==> config.mk <==
export PLATFORM = ihp-sg13g2
export DESIGN_NAME = clock_phaser_flat
export DESIGN_NICKNAME = d
export VERILOG_FILES = /design/src/rtl/clock_phaser_if.sv /design/src/rtl/clock_phaser.sv /design/src/flat_wrapper.sv
export SDC_FILE = /design/constraint.sdc
export NUM_CORES = 1
export LEC_CHECK = 0
export BUFFER_PORTS_ARGS = -buffer_cell sg13g2_buf_4
export CAP_MARGIN = 20
export CORE_AREA = 18 18 95 98
export DETAILED_ROUTE_END_ITERATION = 16
export DIE_AREA = 0 0 113 116
export GPL_TIMING_DRIVEN = 0
export PLACE_DENSITY = 0.76
export REMOVE_ABC_BUFFERS = 1
export SLEW_MARGIN = 20
export SYNTH_ARGS = -nofsm -noshare
export SYNTH_HDL_FRONTEND = slang
export SYNTH_SLANG_ARGS = --single-unit
==> constraint.sdc <==
create_clock -name clk -period 1.25 [get_ports clk]
set_clock_uncertainty 0.05 [all_clocks]
set_input_delay 0.1875 -clock clk [delete_from_list [all_inputs] [get_ports clk]]
set_output_delay 0.1875 -clock clk [all_outputs]
set_load 0.05 [all_outputs]
==> src/rtl/clock_phaser_if.sv <==
// Request/status bundle between a machine-cycle controller and clock_phaser.
//
// Handshake: run, step_req and halt are plain level requests. The phaser
// samples them on every rising clk edge and has no ready signal; the
// controller sees a request accepted when running rises. A step_req that
// arrives while running=1 is dropped, not held.
interface clock_phaser_if #(
  parameter int CNT_W = 16
);
  logic             run;
  logic             step_req;
  logic             halt;
  logic             clk_core;
  logic             clk_d;
  logic             clk_e;
  logic             clk_s;
  logic             running;
  logic             cycle_done;
  logic [CNT_W-1:0] cycle_count;

  // Controller side: issues requests, observes phases and status.
  modport master (
    output run, step_req, halt,
    input  clk_core, clk_d, clk_e, clk_s, running, cycle_done, cycle_count
  );

  // Phaser side.
  modport slave (
    input  run, step_req, halt,
    output clk_core, clk_d, clk_e, clk_s, running, cycle_done, cycle_count
  );
endinterface

==> src/rtl/clock_phaser.sv <==
// Four-quarter machine-cycle clock generator.
//
// A machine cycle is quarters q0..q3. Each quarter lasts DIV clk cycles,
// which a prescaler times. The FSM runs cycles back to back (RUN) or a single
// cycle (STEP). It decides whether to continue only at the boundary, which is
// the last clk of q3, so a cycle is never cut short by run or halt. Every
// output is a flop. Its next value is computed from the next FSM, quarter and
// prescaler values, so outputs line up with the state they describe and there
// is no input-to-output combinational path.
module clock_phaser #(
  parameter int DIV   = 2,
  parameter int CNT_W = 16
) (
  input  logic              clk,
  input  logic              rst,
  clock_phaser_if.slave     bus,
  output logic [1:0]        state_dbg
);

  typedef enum logic [1:0] {
    IDLE = 2'd0,
    RUN  = 2'd1,
    STEP = 2'd2
  } state_t;

  localparam logic [7:0] PRESC_LAST = 8'(DIV - 1);

  state_t      state, state_nxt;
  logic [1:0]  quarter, quarter_nxt;
  logic [7:0]  presc, presc_nxt;
  logic        at_boundary;

  logic        active_nxt;
  logic        core_nxt;
  logic        d_nxt;
  logic        done_nxt;

  logic             clk_core_q;
  logic             clk_d_q;
  logic             clk_e_q;
  logic             clk_s_q;
  logic             running_q;
  logic             cycle_done_q;
  logic [CNT_W-1:0] cycle_count_q;

  // Last clk of q3 while a cycle is in progress.
  assign at_boundary = (state != IDLE) && (quarter == 2'd3) &&
                       (presc == PRESC_LAST);

  // Next-state logic: start decision in IDLE, continue/stop decision only at
  // the boundary, otherwise advance the prescaler and quarter.
  always_comb begin
    state_nxt   = state;
    quarter_nxt = quarter;
    presc_nxt   = presc;
    case (state)
      IDLE: begin
        quarter_nxt = 2'd0;
        presc_nxt   = 8'd0;
        // halt vetoes both requests; run has priority over step_req.
        if (bus.run && !bus.halt) begin
          state_nxt = RUN;
        end else if (bus.step_req && !bus.halt) begin
          state_nxt = STEP;
        end
      end
      RUN, STEP: begin
        if (at_boundary) begin
          quarter_nxt = 2'd0;
          presc_nxt   = 8'd0;
          if ((state == RUN) && bus.run && !bus.halt) begin
            state_nxt = RUN;
          end else begin
            state_nxt = IDLE;
          end
        end else if (presc == PRESC_LAST) begin
          presc_nxt   = 8'd0;
          quarter_nxt = quarter + 2'd1;
        end else begin
          presc_nxt = presc + 8'd1;
        end
      end
      default: begin
        state_nxt   = IDLE;
        quarter_nxt = 2'd0;
        presc_nxt   = 8'd0;
      end
    endcase
  end

  // Next output values, decoded from next quarter/prescaler.
  always_comb begin
    active_nxt = (state_nxt != IDLE);
    core_nxt   = active_nxt && !quarter_nxt[1];                 // q0, q1
    d_nxt      = active_nxt && (quarter_nxt[1] ^ quarter_nxt[0]); // q1, q2
    done_nxt   = active_nxt && (quarter_nxt == 2'd3) &&
                 (presc_nxt == PRESC_LAST);
  end

  // FSM, quarter and prescaler registers.
  always_ff @(posedge clk or posedge rst) begin
    if (rst) begin
      state   <= IDLE;
      quarter <= 2'd0;
      presc   <= 8'd0;
    end else begin
      state   <= state_nxt;
      quarter <= quarter_nxt;
      presc   <= presc_nxt;
    end
  end

  // Registered phase and status outputs.
  always_ff @(posedge clk or posedge rst) begin
    if (rst) begin
      clk_core_q   <= 1'b0;
      clk_d_q      <= 1'b0;
      clk_e_q      <= 1'b0;
      clk_s_q      <= 1'b0;
      running_q    <= 1'b0;
      cycle_done_q <= 1'b0;
    end else begin
      clk_core_q   <= core_nxt;
      clk_d_q      <= d_nxt;
      clk_e_q      <= core_nxt | d_nxt;
      clk_s_q      <= core_nxt & d_nxt;
      running_q    <= active_nxt;
      cycle_done_q <= done_nxt;
    end
  end

  // Completed-cycle counter. It steps on the edge that ends the boundary clk
  // and wraps naturally.
  always_ff @(posedge clk or posedge rst) begin
    if (rst) begin
      cycle_count_q <= '0;
    end else if (at_boundary) begin
      cycle_count_q <= cycle_count_q + 1'b1;
    end
  end

  assign bus.clk_core    = clk_core_q;
  assign bus.clk_d       = clk_d_q;
  assign bus.clk_e       = clk_e_q;
  assign bus.clk_s       = clk_s_q;
  assign bus.running     = running_q;
  assign bus.cycle_done  = cycle_done_q;
  assign bus.cycle_count = cycle_count_q;
  assign state_dbg       = state;

endmodule

==> src/flat_wrapper.sv <==
// flat-port wrapper written by rule: the top's interface ports become plain ports
module clock_phaser_flat 
#(
  parameter int DIV   = 2,
  parameter int CNT_W = 16
)
  (clk, rst, state_dbg, bus_run, bus_step_req, bus_halt, bus_clk_core, bus_clk_d, bus_clk_e, bus_clk_s, bus_running, bus_cycle_done, bus_cycle_count);
  clock_phaser_if #(.CNT_W(CNT_W)) bus_i ();
  input  logic clk;
  input  logic rst;
  output logic [1:0] state_dbg;
  input wire logic [$bits(bus_i.run)-1:0] bus_run;
  input wire logic [$bits(bus_i.step_req)-1:0] bus_step_req;
  input wire logic [$bits(bus_i.halt)-1:0] bus_halt;
  output wire logic [$bits(bus_i.clk_core)-1:0] bus_clk_core;
  output wire logic [$bits(bus_i.clk_d)-1:0] bus_clk_d;
  output wire logic [$bits(bus_i.clk_e)-1:0] bus_clk_e;
  output wire logic [$bits(bus_i.clk_s)-1:0] bus_clk_s;
  output wire logic [$bits(bus_i.running)-1:0] bus_running;
  output wire logic [$bits(bus_i.cycle_done)-1:0] bus_cycle_done;
  output wire logic [$bits(bus_i.cycle_count)-1:0] bus_cycle_count;
  assign bus_i.run = bus_run;
  assign bus_i.step_req = bus_step_req;
  assign bus_i.halt = bus_halt;
  assign bus_clk_core = bus_i.clk_core;
  assign bus_clk_d = bus_i.clk_d;
  assign bus_clk_e = bus_i.clk_e;
  assign bus_clk_s = bus_i.clk_s;
  assign bus_running = bus_i.running;
  assign bus_cycle_done = bus_i.cycle_done;
  assign bus_cycle_count = bus_i.cycle_count;
  clock_phaser #(.DIV(DIV), .CNT_W(CNT_W)) u_core (.clk(clk), .rst(rst), .bus(bus_i), .state_dbg(state_dbg));
endmodule
==> impl_metrics.yaml, run 1 <==
synth:
  synth_comb_area_leader: "simple AND/OR/NAND/NOR gates"
  synthXorXnorAreaFrac_pct: 13.11
  synth_compound_area_share_pct: 2.644
  ys_seq_area_share_pct: 57.85
  yosys.area_share.simple_pct: 21.68
  syn_area_per_cell_um2: 19.86
  synth_area_um2: 2879
  synthCells: 145
  synthMuxAreaShare_pct: 1.260
  synth_cell_types: 24
  synth-seq-cells: 34
  yosysWarnings: 1
grt:
  grt_pass1_wl_um: 7797
  grt_max_degree: 9
  grt_remaining_overflow: 0
  antenna_found_initial: 0
  grt_pass1_vias: 1242
  top_usage_layer: "Metal2"
  use_metal3_pct: 8.564
  gr-usage-metal4_pct: 0
  grtUsagemetal2_pct: 13.62
  grt_use_total_pct: 5.426
timing:
  worst_pin_slew_ns: 0.2387
  max_freq_mhz: 850.7
  drv_slew: 0
  fin_crit_sh_pct: 94.04
  hold_violations: 0
  drv_fanout: 0
  setup_viol: 0
  finalCriticalPeriod_ns: 1.176
  slew_headroom_pct: 90.48
  setup_ws_ns: 0.07449
layout:
  drive_gt1_share_pct: 25.62
  layout.nets: 204
  n_antenna_cell: 0
  layout_common_cells: "buf_4 (39), dfrbpq_1 (32), xnor2_1 (18)"
  area_growth_syn_to_layout_pct: 23.88
  final_common_cell: "buf_4"
cts:
  cts-buffers-inserted: 9
  clk_latency_ns: 0.22
  cts_tree: "done"
  path_clk_slew_ns: 0.04
  cts_max_level: 3
  cts_root_buffer: "buf_4"
  clockBufferDepth: 2
  clkSinkCount: 34
drt:
  ant_nets: 0
  drt_iter0_drc: 68
  wl_metal4_um: 51
  avgRoutedWirePerCell_um: 23.48
  route.vias.total: 1173
  wl_metal2_um: 2589
  viasPerCell: 5.778
  drc: 0
  drt_wl_total_um: 4767
  drt_first_pass_iters: 4
  route.metal3.wl_um: 2125
power:
  max-vdd-ir-drop_uv: 13660
  leakagePower_nw: 160.5
  p_per_area_nw_per_um2: 903.6
  report.power.total_mw: 3.223
placement:
  io_buffers: 28
  place_ws_ns: -0.1564
  hpwlAfterDp_um: 3491
  globalplace.congestion: 0.4726
worst_setup_path:
  crit_path_start_kind: "flop"
  crit_fanout: 5
  worstSetupEndpointType: "flop"
  crit_required_ns: 1.29
  arrival_ns: 1.22
  critical_path_class: "reg2reg"
die:
  core_area_um2: 5770
  rows: 20
  pin_count: 29
  tap_cells: 0
  die_w_um: 113
  die_area_um2: 13110
  initial_core_util_pct: 49.91
  die_y_um: 116
job:
  maxCapViolCount: 0
run_status:
  status: "completed"
worst_hold_path:
  hold_path_class: "in2reg"
## sequential cells by signal (all words and copies together), names as in the netlist
register and flops:
u_core.bus.cycle_count 16, u_core.presc 8, u_core.quarter 2, u_core.state_dbg 2, u_core.bus.clk_core 1, u_core.bus.clk_d 1
u_core.bus.clk_e 1, u_core.bus.clk_s 1, u_core.bus.cycle_done 1, u_core.bus.running 1
## worst paths after layout
kind	startpoint	to	slack (ns)	cells after the start
max	u_core.presc[5]	u_core.bus.clk_e	0.07	5
min	bus_run	u_core.state_dbg[0]	0.12	3
max reg2reg	u_core.presc[5]	u_core.bus.clk_e	0.07	5
min reg2reg	u_core.bus.cycle_count[15]	u_core.bus.cycle_count[15]	0.24	1
max in group asynchronous	rst	u_core.bus.cycle_count[4]	0.28	5
min in group asynchronous	rst	u_core.bus.cycle_count[13]	0.29	3
## timing repair
item | 4_1_cts | 5_1_grt
setup buffers | 2 | 4
pin swaps | 3 | 6
endpoints found under the setup margin | 16 | 15
gates resized for setup | 3 | 9
hold buffers | 0 | 0
## stage by stage
stage | TNS [ns] | utilization (%) | hold slack (ns) | cell area [um^2] | instances
after floorplan | -0.2997 | - | 0.2432 | 2823 | 142
after global placement | -0.8811 | 55.97 | 0.2281 | 3230 | 170
after detailed placement | -1.174 | 57.48 | 0.2330 | 3317 | 182
after CTS | 0 | 60.79 | 0.1129 | 3507 | 199
after global routing | -0.07718 | 61.82 | 0.1199 | 3567 | 203
final | 0 | 61.82 | 0.1168 | 3567 | 203
## layout make-up
cell class              count  area, um^2
repair buffers             46       575.2
flip-flops and latches     34        1669
inverters                   8       43.55
clock buffers               9       130.6
fillers                   289        2203
clock inverters             6       32.66
multi-input cells         100        1116
## routing by layer
| metal | vias to the layer above | share of wire (%) |
|---|---|---|
| Metal5 | - | 0 |
| Metal4 | 0 | 1.1 |
| Metal3 | 8 | 45 |
| Metal2 | 527 | 54 |
| Metal1 | 638 | - |
## cells by family after synthesis
logic type / count (synthesis)
AOI/OAI and AO/OA: 8
muxes: 2
and+or+nand+nor: 64
buffers and inverters: 11
xor gates and xnor gates: 26
DFF: 34
## cells in the mapped netlist (all sizes together)
cell     n  area (um^2)
nand4   11        119.8
xor2     8        116.1
and4     3        45.36
dfrbpq  34         1666
nor4     3        43.55
nor2    17        123.4
nand3    7        63.50
mux2     2        36.29
a22oi    2        21.70
buf      3        56.25
nor3     5        67.13
o21ai    3        27.22
nand2    7        50.80
or3      1        12.70
and3     2        25.40
and2     7        63.50
a21oi    3        27.22
nor2b    1        9.072
xnor2   18        261.3
inv      8        43.55
## power by group
group	internal, mW	switching (mW)	total [mW]
clock network	0.278	0.268	0.546
registers	1.77	0.125	1.89
logic	0.336	0.451	0.787
total	2.38	0.844	3.22
## critical path: stages (launching register included)
cell and delay, ns:
dfrbpq_2 0.21, nor4_2 0.19, buf_1 0.12, and3_1 0.17, mux2_1 0.21, a21oi_1 0.09
No activity file was read; power rests on OpenSTA's default activity.
==> run 2: changes to the inputs <==
--- a/config.mk
+++ b/config.mk
@@ -5,13 +5,14 @@
 export SDC_FILE = /design/constraint.sdc
 export NUM_CORES = 1
 export LEC_CHECK = 0
+export ABC_AREA = 1
 export BUFFER_PORTS_ARGS = -buffer_cell sg13g2_buf_4
-export CAP_MARGIN = 20
-export CORE_AREA = 18 18 95 98
+export CORE_AREA = 18 18 94 97
 export DETAILED_ROUTE_END_ITERATION = 16
-export DIE_AREA = 0 0 113 116
+export DIE_AREA = 0 0 112 115
+export GPL_ROUTABILITY_DRIVEN = 1
 export GPL_TIMING_DRIVEN = 0
-export PLACE_DENSITY = 0.76
+export PLACE_DENSITY = 0.75
 export REMOVE_ABC_BUFFERS = 1
 export SLEW_MARGIN = 20
 export SYNTH_ARGS = -nofsm -noshare
==> impl_metrics.yaml, run 2 <==
run_status:
  status: "complete, but fails checks"
  failed_checks: "negative setup slack"
die:
  tap_cells: 0
  die_w_um: 112
  core_area_um2: 5697
  pin_count: 29
  initial_core_util_pct: 48.38
  die_area_um2: 12880
  die_y_um: 115
  rows: 20
timing:
  setup_viol: 1
  rsz0062_at_grt: "true"
  finalCriticalPeriod_ns: 1.260
  hold_violations: 0
  slew_headroom_pct: 90.69
  fin_crit_sh_pct: 100.8
  max_freq_mhz: 793.8
  worst_pin_slew_ns: 0.2333
  drv_fanout: 0
  setup_ws_ns: -0.009815
  drv_slew: 0
power:
  p_seq_share_pct: 56.8
  switchingPower_mw: 0.9016
  switching_share_pct: 27.11
  combPwrFrac_pct: 26.8
  p_per_area_nw_per_um2: 900.6
  leakagePower_nw: 148.8
  clock_power_share_pct: 16.4
  max-vdd-ir-drop_uv: 7536
  p_int_mw: 2.424
drt:
  viasPerCell: 5.304
  drt_wl_total_um: 4903
  ant_nets: 0
  drt_first_pass_iters: 4
  drt_iter0_drc: 71
  route.vias.total: 1257
  drc: 0
  avgRoutedWirePerCell_um: 20.69
synth:
  synth_area_um2: 2756
  synthCells: 160
  ys_seq_area_share_pct: 60.43
  yosysWarnings: 1
  yosysMostFrequentCell: "dfrbpq_1"
  synth_cell_types: 19
  yosys.area.top_type: "dfrbpq_1"
  synth_common_cells: "dfrbpq_1 (34), inv_1 (27), nand2_1 (18)"
  syn_area_per_cell_um2: 17.23
  synth_area_leaders: "dfrbpq_1 (60%), xnor2_1 (5.8%), inv_1 (5.3%), nand2_1 (4.7%), nor2_1 (4.2%)"
  synth-seq-cells: 34
  yosys.area.top_type_share_pct: 60.43
  synth_ff_type: "dfrbpq_1"
layout:
  n_antenna_cell: 0
  drive_gt1_share_pct: 32.07
  fin_cells: 237
  final_area_um2: 3692
  largest_reg_flops: 16
  layout_common_cells: "buf_4 (38), inv_1 (31), buf_1 (28)"
  area_growth_syn_to_layout_pct: 33.97
  final_common_cell: "buf_4"
  layout.nets: 238
worst_setup_path:
  crit_path_start_kind: "flop"
  crit_fanout: 4
  ff2ff_setup_slack_ns: -0.01
  reg2reg_to: "u_core.bus.cycle_done"
  arrival_ns: 1.30
  crit_path_end: "u_core.bus.cycle_done"
  critical_path_class: "reg2reg"
  cp-startpoint: "u_core.presc[1]"
  crit_required_ns: 1.29
  worstSetupEndpointType: "flop"
  reg2reg_depth: 9
  regToRegStartpoint: "u_core.presc[1]"
grt:
  grt_pass1_wl_um: 7934
  grt_pass1_vias: 1294
  antenna_found_initial: 0
  grt_max_degree: 9
  grt_remaining_overflow: 0
  grt_use_total_pct: 5.639
placement:
  place_ws_ns: -0.3086
  globalplace.congestion: 0.5530
  hpwlAfterDp_um: 3387
  io_buffers: 28
  dp_cells: 194
  placed_cell_area_um2: 3206
cts:
  path_clk_slew_ns: 0.04
  clkSinkCount: 34
  cts-buffers-inserted: 9
  hold_buffers: 0
  cts_root_buffer: "buf_4"
  cts_tree: "done"
  clk_latency_ns: 0.22
  cts_max_level: 3
  clockBufferDepth: 2
job:
  maxCapViolCount: 0
worst_hold_path:
  hold_path_class: "in2reg"
==> run 2: cell types whose count changed in the layout (fill, tap and decap cells not counted), sizes merged, moves of 4 or more <==
cell and delta:
xnor2 -7, nor2 +4, buf +16, nand2 +12, inv +20, and2 -5
nand4 -8, xor2 -4, nand3 +4
==> run 2: power groups by stage <==
stage	Clock [mW]	Sequential [mW]	Combinational, mW
detailed placement	0	1.90	0.750
floorplan	0	2.05	0.350
finish	0.545	1.89	0.892
global route	0.608	1.90	0.977
global placement	0	1.89	0.735
CTS	0.558	1.88	0.797
==> run 2: cell families after synthesis <==
logic type      count (synthesis)  share of synthesized area [%]
buf+inv                        28                          5.727
compound gates                  8                          2.633
simple gates                   75                          23.30
xor+xnor                       15                          7.900
flops                          34                          60.43
==> run 2: metal layers <==
| metal | global-route usage [%] | wire (um) |
|---|---|---|
| Metal4 | 0 | 18 |
| Metal5 | 0 | 0 |
| Metal2 | 14.56 | 2842 |
| Metal3 | 8.801 | 2043 |
==> run 2: worst min path at each step <==
stage / start / end / slack [ns] / cells after the start
detailed placement: u_core.quarter[1] / u_core.bus.clk_s / 0.23 / 1
global placement: u_core.quarter[1] / u_core.bus.clk_s / 0.22 / 1
global route: bus_run / u_core.state_dbg[0] / 0.10 / 3
floorplan: u_core.quarter[1] / u_core.bus.clk_s / 0.20 / 1
CTS: bus_run / u_core.state_dbg[0] / 0.11 / 3
finish: bus_run / u_core.state_dbg[0] / 0.11 / 3
==> run 2: worst max-delay path, stage by stage (launching register included) <==
cell	delay (ns)
dfrbpq_1	0.22
nand3_1	0.18
nor2_2	0.11
nand2_1	0.11
nor2b_2	0.09
nand2_1	0.10
and2_1	0.10
o21ai_1	0.08
inv_1	0.05
nor2_1	0.05
==> run 2: repair_timing <==
item / 4_1_cts / 5_1_grt
cloned: 0 / 0
endpoints found under the hold margin: 0 / 0
setup endpoints to repair: 19 / 20
setup buffers: 13 / 15
gates resized for setup: 9 / 24
pin swaps: 6 / 13
==> run 2: area by class of cell <==
type	count	area (um^2)
Fill cell	291	2005
Multi-Input combinational cell	98	1002
Clock inverter	6	32.66
Timing Repair Buffer	62	684.0
Inverter	28	161.5
Sequential cell	34	1682
Clock buffer	9	130.6
==> run 2: per-stage QoR <==
stage | power, mW | hold slack [ns] | utilization [%] | setup TNS, ns
2_1_floorplan | 2.401 | 0.2021 | - | -0.5506
3_3_place_gp | 2.621 | 0.2162 | 55.51 | -3.197
3_5_place_dp | 2.647 | 0.2309 | 56.27 | -2.880
4_1_cts | 3.238 | 0.1052 | 61.72 | -0.0001644
5_1_grt | 3.490 | 0.1007 | 64.81 | -1.162
6_report | 3.325 | 0.1121 | 64.81 | -0.009815
==> run 3: changes to the inputs <==
--- a/config.mk
+++ b/config.mk
@@ -14,6 +14,7 @@
 export GPL_TIMING_DRIVEN = 0
 export PLACE_DENSITY = 0.75
 export REMOVE_ABC_BUFFERS = 1
+export SETUP_SLACK_MARGIN = 0.02
 export SLEW_MARGIN = 20
 export SYNTH_ARGS = -nofsm -noshare
 export SYNTH_HDL_FRONTEND = slang
==> impl_metrics.yaml, run 3 (synthesis gave the netlist of run 2 again) <==
worst_setup_path:
  crit_required_ns: 1.30
  ff2ff_setup_slack_ns: 0.01
  regToRegStartpoint: "u_core.presc[0]"
  crit_path_start_kind: "flop"
  crit_fanout: 6
  arrival_ns: 1.29
  worstSetupEndpointType: "flop"
  critical_path_class: "reg2reg"
  reg2reg_depth: 11
  reg2reg_to: "u_core.bus.cycle_count[2]"
drt:
  route.vias.total: 1259
  drc: 0
  drt_iter0_drc: 62
  ant_nets: 0
  drt_first_pass_iters: 4
  drt_wl_total_um: 4826
  viasPerCell: 5.268
  avgRoutedWirePerCell_um: 20.19
cts:
  hold_buffers: 0
  clk_latency_ns: 0.22
  cts_root_buffer: "buf_4"
  cts-buffers-inserted: 9
  cts_max_level: 3
  cts_tree: "done"
  clkSinkCount: 34
  clockBufferDepth: 2
  path_clk_slew_ns: 0.04
layout:
  layout.nets: 240
  area_growth_syn_to_layout_pct: 34.63
  final_common_cell: "buf_4"
  drive_gt1_share_pct: 32.22
  largest_reg_flops: 16
  layout_common_cells: "buf_4 (38), inv_1 (31), buf_1 (30)"
  n_antenna_cell: 0
power:
  combPwrFrac_pct: 27.0
  p_per_area_nw_per_um2: 896.7
  p_int_mw: 2.429
  clock_power_share_pct: 16.3
  report.power.total_mw: 3.327
  p_seq_share_pct: 56.7
  switchingPower_mw: 0.8980
  leakagePower_nw: 148.7
  switching_share_pct: 26.99
  max-vdd-ir-drop_uv: 7906
placement:
  place_ws_ns: -0.3086
  globalplace.congestion: 0.5530
  io_buffers: 28
  hpwlAfterDp_um: 3387
grt:
  grtUsagemetal2_pct: 14.68
  grt_max_degree: 9
  grt_remaining_overflow: 0
  grt_pass1_wl_um: 7984
  grt_use_total_pct: 5.671
  use_metal3_pct: 8.829
  antenna_found_initial: 0
  gr-usage-metal4_pct: 0
  top_usage_layer: "Metal2"
  grt_pass1_vias: 1296
worst_hold_path:
  hold_depth: 3
  hold_path_end: "u_core.state_dbg[0]"
  hold_path_class: "in2reg"
  min_from: "bus_run"
run_status:
  status: "completed"
die:
  die_area_um2: 12880
  pin_count: 29
  rows: 20
  die_y_um: 115
  die_w_um: 112
  tap_cells: 0
  core_area_um2: 5697
  initial_core_util_pct: 48.38
timing:
  setup_viol: 0
  finalCriticalPeriod_ns: 1.236
  drv_fanout: 0
  drv_slew: 0
  worst_pin_slew_ns: 0.2331
  rsz0062_at_grt: "true"
  slew_headroom_pct: 90.71
  fin_crit_sh_pct: 98.89
  setup_ws_ns: 0.01387
  hold_violations: 0
  max_freq_mhz: 809.0
job:
  maxCapViolCount: 0
## run 3: what timing repair did
action	CTS	global route
resized for setup	13	21
setup endpoints to repair	19	21
pin swaps	6	12
cloned	0	0
endpoints found under the hold margin	0	0
setup buffers	13	17
## run 3: power groups by stage
stage	logic [mW]	clock network (mW)	registers, mW
floorplan	0.350	0	2.05
global placement	0.735	0	1.89
detailed placement	0.750	0	1.90
CTS	0.799	0.558	1.88
global route	0.985	0.608	1.91
finish	0.899	0.541	1.89
## run 3: area by class of cell
| class | instances | area [um^2] |
|---|---|---|
| fillers | 284 | 1987 |
| repair buffers | 64 | 698.5 |
| multi-input cells | 98 | 1005 |
| clock buffers | 9 | 130.6 |
| clock inverters | 6 | 32.66 |
| flip-flops and latches | 34 | 1682 |
| inverters | 28 | 161.5 |
## run 3: how the worst max path moves through the flow
stage                                          from  cells past startpoint  slack [ns]                         end
after floorplan           u_core.bus.cycle_count[2]                      7       -0.14  u_core.bus.cycle_count[13]
after global placement              u_core.presc[0]                      9       -0.17   u_core.bus.cycle_count[6]
after detailed placement            u_core.presc[0]                     10       -0.31   u_core.bus.cycle_count[3]
after CTS                           u_core.presc[0]                     11       0.001   u_core.bus.cycle_count[2]
after global routing                u_core.presc[2]                     10       -0.10   u_core.bus.cycle_count[2]
final                               u_core.presc[0]                     11        0.01   u_core.bus.cycle_count[2]
## run 3: worst max-delay path, cell delays in order, from the launching register on
cell      delay [ns]
dfrbpq_2        0.21
inv_4           0.03
nor2_2          0.06
nand2_2         0.05
nor2_2          0.06
nand3_1         0.08
buf_4           0.10
nor2_2          0.08
buf_8           0.10
nand3_1         0.12
buf_2           0.11
xnor2_1         0.08
## run 3: stage by stage
stage	TNS, ns	hold WS [ns]	cells	util, %	instance area, um^2
finish	0	0.1121	239	65.13	3710
global route	-1.018	0.1007	239	65.13	3710
CTS	0	0.1052	222	61.94	3529
detailed placement	-2.880	0.2309	194	56.27	3206
global placement	-3.197	0.2162	188	55.51	3163
floorplan	-0.5506	0.2021	160	-	2756
## run 3: routing by layer
metal,vias up,wire length (um)
Metal3,6,2042
Metal4,0,16
Metal1,680,-
Metal2,573,2768
Metal5,-,0
